File: src/rtl/uart_rx.sv
// UART receiver: 8N1 or 8-with-parity frames sampled on an oversample clock enable.
// Single clk_in domain; bytes are held for the host under a valid/ack handshake with sticky overrun.
module uart_rx #(
   parameter int DATA_BITS  = 8,
   parameter int OVERSAMPLE = 8
) (
   input  logic                 clk_in,
   input  logic                 rst,
   input  logic                 rx_tick,
   input  logic                 rx_in,
   input  logic                 parity_en,
   input  logic                 parity_odd,
   input  logic                 rx_ack,
   output logic [DATA_BITS-1:0] rx_data,
   output logic                 rx_valid,
   output logic                 frame_err,
   output logic                 parity_err,
   output logic                 overrun,
   output logic                 busy
);

   localparam int TW = $clog2(OVERSAMPLE);
   localparam int BW = (DATA_BITS > 1) ? $clog2(DATA_BITS) : 1;
   localparam logic [TW-1:0] T_MID  = TW'(OVERSAMPLE/2 - 1);
   localparam logic [TW-1:0] T_END  = TW'(OVERSAMPLE - 1);
   localparam logic [BW-1:0] B_LAST = BW'(DATA_BITS - 1);

   typedef enum logic [2:0] {
      S_IDLE, S_START, S_DATA, S_PARITY, S_STOP, S_BREAK
   } state_t;

   state_t                state_q, state_d;
   logic                  sync_q, rx_s_q;
   logic [TW-1:0]         tcnt_q, tcnt_d;
   logic [BW-1:0]         bcnt_q, bcnt_d;
   logic [DATA_BITS-1:0]  shift_q, shift_d;
   logic                  pen_q, pen_d, podd_q, podd_d, perr_q, perr_d;
   logic [DATA_BITS-1:0]  rx_data_q, rx_data_d;
   logic                  rx_valid_q, rx_valid_d;
   logic                  frame_err_q, frame_err_d;
   logic                  parity_err_q, parity_err_d;
   logic                  overrun_q, overrun_d;
   logic                  done;

   always_comb begin
      state_d      = state_q;
      tcnt_d       = tcnt_q;
      bcnt_d       = bcnt_q;
      shift_d      = shift_q;
      pen_d        = pen_q;
      podd_d       = podd_q;
      perr_d       = perr_q;
      rx_data_d    = rx_data_q;
      rx_valid_d   = rx_valid_q;
      frame_err_d  = frame_err_q;
      parity_err_d = parity_err_q;
      overrun_d    = overrun_q;
      done         = 1'b0;

      if (rx_tick) begin
         unique case (state_q)
            S_IDLE: begin
               if (!rx_s_q) begin
                  state_d = S_START;
                  tcnt_d  = '0;
                  pen_d   = parity_en;
                  podd_d  = parity_odd;
                  perr_d  = 1'b0;
               end
            end
            S_START: begin
               if (tcnt_q == T_MID) begin
                  tcnt_d = '0;
                  bcnt_d = '0;
                  state_d = rx_s_q ? S_IDLE : S_DATA;
               end else begin
                  tcnt_d = tcnt_q + TW'(1);
               end
            end
            S_DATA: begin
               if (tcnt_q == T_END) begin
                  // LSB arrives first, so shift in from the top
                  shift_d = DATA_BITS'({rx_s_q, shift_q} >> 1);
                  tcnt_d  = '0;
                  bcnt_d  = bcnt_q + BW'(1);
                  if (bcnt_q == B_LAST) begin
                     bcnt_d  = '0;
                     state_d = pen_q ? S_PARITY : S_STOP;
                  end
               end else begin
                  tcnt_d = tcnt_q + TW'(1);
               end
            end
            S_PARITY: begin
               if (tcnt_q == T_END) begin
                  perr_d  = ((^shift_q) ^ rx_s_q) != podd_q;
                  tcnt_d  = '0;
                  state_d = S_STOP;
               end else begin
                  tcnt_d = tcnt_q + TW'(1);
               end
            end
            S_STOP: begin
               if (tcnt_q == T_END) begin
                  done    = 1'b1;
                  tcnt_d  = '0;
                  state_d = rx_s_q ? S_IDLE : S_BREAK;
               end else begin
                  tcnt_d = tcnt_q + TW'(1);
               end
            end
            S_BREAK: begin
               if (rx_s_q) state_d = S_IDLE;
            end
            default: state_d = S_IDLE;
         endcase
      end

      // A completing frame takes priority over a coincident acknowledge
      if (done) begin
         rx_data_d    = shift_q;
         rx_valid_d   = 1'b1;
         frame_err_d  = ~rx_s_q;
         parity_err_d = perr_q;
         overrun_d    = rx_valid_q & ~rx_ack;
      end else if (rx_valid_q && rx_ack) begin
         rx_valid_d = 1'b0;
         overrun_d  = 1'b0;
      end
   end

   always_ff @(posedge clk_in or posedge rst) begin
      if (rst) begin
         sync_q       <= 1'b1;
         rx_s_q       <= 1'b1;
         state_q      <= S_IDLE;
         tcnt_q       <= '0;
         bcnt_q       <= '0;
         shift_q      <= '0;
         pen_q        <= 1'b0;
         podd_q       <= 1'b0;
         perr_q       <= 1'b0;
         rx_data_q    <= '0;
         rx_valid_q   <= 1'b0;
         frame_err_q  <= 1'b0;
         parity_err_q <= 1'b0;
         overrun_q    <= 1'b0;
      end else begin
         sync_q       <= rx_in;
         rx_s_q       <= sync_q;
         state_q      <= state_d;
         tcnt_q       <= tcnt_d;
         bcnt_q       <= bcnt_d;
         shift_q      <= shift_d;
         pen_q        <= pen_d;
         podd_q       <= podd_d;
         perr_q       <= perr_d;
         rx_data_q    <= rx_data_d;
         rx_valid_q   <= rx_valid_d;
         frame_err_q  <= frame_err_d;
         parity_err_q <= parity_err_d;
         overrun_q    <= overrun_d;
      end
   end

   assign rx_data    = rx_data_q;
   assign rx_valid   = rx_valid_q;
   assign frame_err  = frame_err_q;
   assign parity_err = parity_err_q;
   assign overrun    = overrun_q;
   assign busy       = (state_q != S_IDLE);

endmodule

File: config.mk
export PLATFORM = asap7
export DESIGN_NAME = uart_rx
export DESIGN_NICKNAME = d
export VERILOG_FILES = /design/src/rtl/uart_rx.sv
export SDC_FILE = /design/constraint.sdc
export NUM_CORES = 1
export LEC_CHECK = 0
export ABC_CLOCK_PERIOD_IN_PS = 340
export BUFFER_PORTS_ARGS = -buffer_cell BUFx2_ASAP7_75t_R
export CAP_MARGIN = 20
export CORE_MARGIN = 2
export CORE_UTILIZATION = 40
export CORNER = BC
export CTS_CLUSTER_SIZE = 12
export DETAILED_ROUTE_END_ITERATION = 16
export PLACE_DENSITY = 0.65
export SLEW_MARGIN = 20
export SYNTH_ARGS = -nofsm -noshare
export SYNTH_HDL_FRONTEND = slang
export SYNTH_SLANG_ARGS = --single-unit
File: constraint.sdc
# times in ps, capacitances in fF
create_clock -name clk_in -period 340 [get_ports clk_in]
set_input_delay 68 -clock clk_in [delete_from_list [all_inputs] [get_ports clk_in]]
set_output_delay 68 -clock clk_in [all_outputs]
set_load 2 [all_outputs]
==> flow_metrics.tcl, run 1 <==
set metrics [dict create \
    cts.htree.levels 2 \
    viasPerCell 5.91 \
    drv_cap 0 \
    hold-path-endpoint "sync_q" \
    run_status "finished clean" \
    grt.total_usage 0.0380 \
    cts_tree "built" \
    report.final.slew_viol_count 0 \
    critical_path.startpoint "state_q[0]" \
    largest_family_of_logic_cells_by_synthesized_area "simple AND/OR/NAND/NOR gates" \
    sequential_share_of_the_synthesized_area 0.460 \
    static-leakage-power_nw 16.7 \
    drt-initial-drc-count 41 \
    post_cts.repair.setup_buffers 0 \
    dieHeight_um 12.4 \
    floorplan.core_area_um2 66.9 \
    floorplan.initialDensity 0.418 \
    post_synthesis_cell_area_um2 28.0 \
    rsz0062_at_grt "false" \
    powerDensity_nw_per_um2 17000 \
    timing_worst_setup_path_type "register to output port" \
    mostFrequentLayoutCells "DFFASRHQNx1 (34), TIEHIx1 (34), INVx1 (27)" \
    clock_pin_slew_of_the_registers_on_the_worst_case_setup_and_hold_paths_ps 26 \
    clkSinkCount 34 \
    finalWorstPathRequiredPeriod_ps 248 \
    yosysUniqueCellTypes 33 \
    max-clock-path-buffers 2 \
    hold_path.class "input pin to register" \
    drt_first_pass_iters 2 \
    finalHoldViolCount 0 \
    synth_compound_area_frac 0.187 \
    cts_buffers 5 \
    detail_route.drc_violations 0 \
    synthSimpleGateAreaFrac 0.216 \
    die_area_um2 153 \
    cp_data_arrival_time_ps 180 \
    finalWirelength_um 451 \
    num_rows 30 \
    r2r_end "rx_data[1]" \
    ys_top_cells_by_area "DFFASRHQNx1 (46%), OA21x2 (7.7%), NAND2x1 (5.9%)" \
    nNetsFinal 251 \
    critPathCaptureType "output port" \
    max_slew_margin 0.630 \
    grt_pass1_vias 1595 \
    synth.yosys.warnings 1 \
    hold_start "rx_in" \
    power.total_uw 553 \
    cts-hold-fix-buffers 0 \
    overflow 0 \
    final.setup_skew_ps 3.67 \
    die-width_um 12.4 \
    syn_area_per_cell_um2 0.147 \
    synth_largest_type_area_fraction 0.460 \
    dp_hpwl_um 333 \
    max_clock_freq_mhz 4040 \
    postSynth.asyncResetShare 1.00 \
    top_level_port_count 20 \
    ff2ff_path_depth 5 \
    grt_max_degree 35 \
    r2r_start "state_q[0]" \
    synth_top_flop_cell "DFFASRHQNx1" \
    synthAdderAreaFrac 0 \
    netlist_instances 191 \
    place.port_buffers 19 \
    yosys_register_bits 34 \
    area_delta_synth_final_pct 16.5 \
    final_setup_vio_count 0 \
    worstMarginPinSlew_ps 118 \
    final_antenna_net_count 0 \
    cp.required_ps 272 \
    cts_repair_resize_count 0 \
    wire_length_per_cell_after_detailed_routing_um 1.48 \
    grt_first_pass_wirelength_um 750 \
    routed-via-count 1803 \
    clk_latency_ps 39 \
    gp_routability_congestion 0.530 \
    slack_of_the_worst_reg_to_reg_path_ps 97 \
    final_min_period_over_clock_period 0.728 \
    drive_above_1_share 0.310 \
    yosys.area.top_type "DFFASRHQNx1" \
    synth_xor_area_frac 0.0521 \
    startpoint_type "register" \
    clk_root_buffer_cell "BUFx2" \
    antennaDiodeCount 0 \
    hold_path_depth 1 \
    ir_drop_v 0.00329 \
    worst-path-max-fanout 14 \
    tns_ps 0 \
]
==> final cells by class <==
cell class                 instances  area [um2]
clock buffer                       7       0.773
tap                               60        1.75
timing repair buffer              21        1.56
sequential                        34        12.9
inverter                          29        1.31
fill                             347        34.3
multi-input combinational        119        12.7
clock inverter                     1      0.0875
tie                               34        1.49
==> cell families after synthesis <==
| kind of cell | count (synthesis) |
|---|---|
| flops | 34 |
| buf+inv | 37 |
| simple gates | 63 |
| other cells | 1 |
| compound gates | 47 |
| xor+xnor | 9 |
==> metal layers <==
layer	part of all wire	global-route usage	routed length [um]
M2	0.40	0.0845	179
M3	0.47	0.0710	211
M4	0.091	0.0170	41
M5	0.040	0.0142	18
M6	0	0	0
M7	0	0	0
==> power by group <==
group | switching [mW] | internal, mW
logic | 0.119 | 0.119
registers | 0.0460 | 0.161
clock network | 0.0540 | 0.0548
total | 0.219 | 0.334
==> cell usage after synthesis (all sizes together), types with 2 or more instances <==
cell type and n:
AND3 14, INV 29, XNOR2 8, OR5 3, NOR2 2, AO21 6, OR3 4, OR4 5
OAI21 6, BUF 8, DFFASRHQN 34, NAND2 19, AND2 11, AO32 2, AOI21 8, OA21 21
AND4 3
==> critical path, stage by stage (launching register included) <==
cell         delay, ps
DFFASRHQNx1         84
NAND3x2             33
BUFx2               22
==> worst max path at each step <==
stage                       endpoint  cells past startpoint
final                           busy                      2
after global routing            busy                      2
after CTS                       busy                      2
after detailed placement  rx_data[1]                      5
after global placement    rx_data[2]                      5
after floorplan              overrun                      6
==> flip-flops by register name, summed over array words and instances, names as in the netlist <==
register    count
perr_q          1
rx_s_q          1
pen_q           1
podd_q          1
bcnt_q          3
sync_q          1
frame_err       1
rx_valid        1
overrun         1
state_q         3
tcnt_q          3
rx_data         8
shift_q         8
parity_err      1
==> per-stage QoR <==
stage / setup slack, ps / hold slack, ps / area [um2] / instances / utilization
2_1_floorplan: 160 / 30.8 / 29.4 / 224 / -
3_3_place_gp: 108 / 31.0 / 31.7 / 297 / 0.474
3_5_place_dp: 105 / 31.3 / 31.7 / 297 / 0.474
4_1_cts: 92.8 / 25.1 / 32.6 / 305 / 0.487
5_1_grt: 85.4 / 22.7 / 32.6 / 305 / 0.487
6_report: 92.3 / 26.3 / 32.6 / 305 / 0.487
No activity file was read; power rests on OpenSTA's default activity.
==> run 2: changes to the inputs <==
Settings changed: ABC_CLOCK_PERIOD_IN_PS 340 to 201, PLACE_DENSITY 0.65 to 0.68.
Clock period 340 ps to 201 ps, I/O delays scaled along.
==> run 2 against run 1 <==
Against the previous run: sequential power increased by 56%; sequential share of layout area decreased by 1.6 points; core utilization rose by 2.1 points; clock power grew 66%; first-iteration DRC count up 71%; die area is the same; critical endpoint unchanged; largest cell class unchanged; highest routed layer unchanged.
==> flow_metrics.tcl, run 2 (synthesis gave the netlist of run 1 again) <==
set metrics [dict create \
    floorplan.initialDensity 0.418 \
    critPathCaptureType "output port" \
    timing_worst_setup_path_type "register to output port" \
    m3_wirelength_um 241 \
    gp_routability_congestion 0.512 \
    die_area_um2 153 \
    cts_tree "built" \
    detail_route.drc_violations 0 \
    rsz0062_at_grt "false" \
    m4WireLength_um 39 \
    clockPowerShare 0.184 \
    grt.total_usage 0.0390 \
    antennaDiodeCount 0 \
    area_delta_synth_final_pct 21.5 \
    max-clock-path-buffers 2 \
    drt-initial-drc-count 70 \
    hold_path.class "input pin to register" \
    drive_above_1_share 0.350 \
    final.setup_skew_ps 3.31 \
    final_setup_vio_count 0 \
    ir_drop_v 0.00488 \
    overflow 0 \
    top_level_port_count 20 \
    finalWirelength_um 478 \
    cp_slowest_stage_delay_ps 67 \
    wire_length_per_cell_after_detailed_routing_um 1.49 \
    cp.required_ps 161 \
    critical_path_buf_inv_count 1 \
    grt_first_pass_wirelength_um 782 \
    cts_buffers 5 \
    crit_family "flip-flops" \
    worst-path-max-fanout 7 \
    worstMarginPinSlew_ps 81.9 \
    nFillCells 376 \
    tns_ps 0 \
    cell_internal_pwr_uw 606 \
    routed-via-count 1839 \
    share_seq_of_total_power 0.329 \
    comb_power_share 0.487 \
    grt_pass1_vias 1677 \
    nNetsFinal 266 \
    num_rows 30 \
    finalWorstPathRequiredPeriod_ps 194 \
    clk_root_buffer_cell "BUFx2" \
    run_status "finished clean" \
    cts_repair_resize_count 0 \
    die-width_um 12.4 \
    cts.htree.levels 2 \
    swShare 0.382 \
    max_clock_freq_mhz 5140 \
    startpoint_type "register" \
    drv_cap 0 \
    cp_data_arrival_time_ps 154 \
    total_switching_power_uw 374 \
    dieHeight_um 12.4 \
    static-leakage-power_nw 18.3 \
    multi_input_area_um2 12.7 \
    dp_hpwl_um 366 \
    route.layer.m2.wl_um 185 \
    report.final.slew_viol_count 0 \
    viasPerCell 5.75 \
    floorplan.core_area_um2 66.9 \
    clkSinkCount 34 \
    powerDensity_nw_per_um2 28800 \
    fin_hold_ws_ps 8.22 \
    final_antenna_net_count 0 \
    mostFrequentLayoutCells "DFFASRHQNx1 (34), TIEHIx1 (34), INVx1 (27)" \
    drt_first_pass_iters 3 \
    place.port_buffers 19 \
    finalHoldViolCount 0 \
    final_min_period_over_clock_period 0.967 \
    grt_max_degree 35 \
    max_slew_margin 0.744 \
    clk_latency_ps 37 \
    clock_pin_slew_of_the_registers_on_the_worst_case_setup_and_hold_paths_ps 22 \
    slowest_stage "DFFASRHQNx1" \
    list_of_cells_traversed_by_the_critical_path "NAND3x2, BUFx2" \
    seqCellArea_um2 12.9 \
]
==> run 2: layer usage <==
metal  GRT usage  vias to the layer above  part of all wire
M5        0.0115                        0             0.025
M7             0                        -                 0
M2        0.0808                     1021              0.39
M4        0.0173                       15             0.082
M6             0                        0                 0
M3        0.0804                       69              0.50
M1             -                      734                 -
==> run 2: path summary, 6_finish.rpt <==
path / from / depth (start not counted) / endpoint / slack, ps
min in group asynchronous: rst / 3 / state_q[2] / 25
setup / recovery: state_q[1] / 2 / busy / 7
hold / removal: rx_ack / 2 / rx_valid / 8
hold reg to reg: sync_q / 1 / rx_s_q / 32
setup reg to reg: state_q[2] / 5 / state_q[0] / 12
max in group asynchronous: rst / 3 / rx_s_q / 139
==> run 2: power by group through the flow <==
stage	sequential [mW]	clock (mW)	combinational [mW]
2_1_floorplan	0.330	0	0.394
3_3_place_gp	0.330	0	0.465
3_5_place_dp	0.331	0	0.469
4_1_cts	0.324	0.183	0.471
5_1_grt	0.326	0.189	0.498
6_report	0.322	0.181	0.477
==> run 2: timing repair <==
action	CTS	global route
endpoints found under the hold margin	1	0
endpoints found under the setup margin	0	1
setup buffers	0	1
hold buffers	1	0
==> run 2: worst register-to-register path: cells and delay by family, from the launching register on <==
kind,cells,stage delay [ps]
and+or+nand+nor,2,60
AOI/OAI and AO/OA,2,29
DFF,1,60
buffers and inverters,1,26
==> run 2: layout make-up <==
class | instances | area share
clock buffers | 8 | 0.0249
multi-input cells | 119 | 0.375
flip-flops and latches | 34 | 0.379
tie cells | 34 | 0.0437
well taps | 60 | 0.0515
inverters | 29 | 0.0386
repair buffers | 36 | 0.0875
==> run 2: stage by stage <==
stage / util / power [mW] / setup slack (ps) / instances / cell area, um2
after floorplan: - / 0.724 / 20.7 / 224 / 29.4
after global placement: 0.493 / 0.795 / 16.9 / 310 / 33.0
after detailed placement: 0.493 / 0.800 / 15.0 / 310 / 33.0
after CTS: 0.507 / 0.978 / 1.87 / 319 / 33.9
after global routing: 0.508 / 1.01 / 0.343 / 320 / 34.0
final: 0.508 / 0.980 / 6.55 / 320 / 34.0
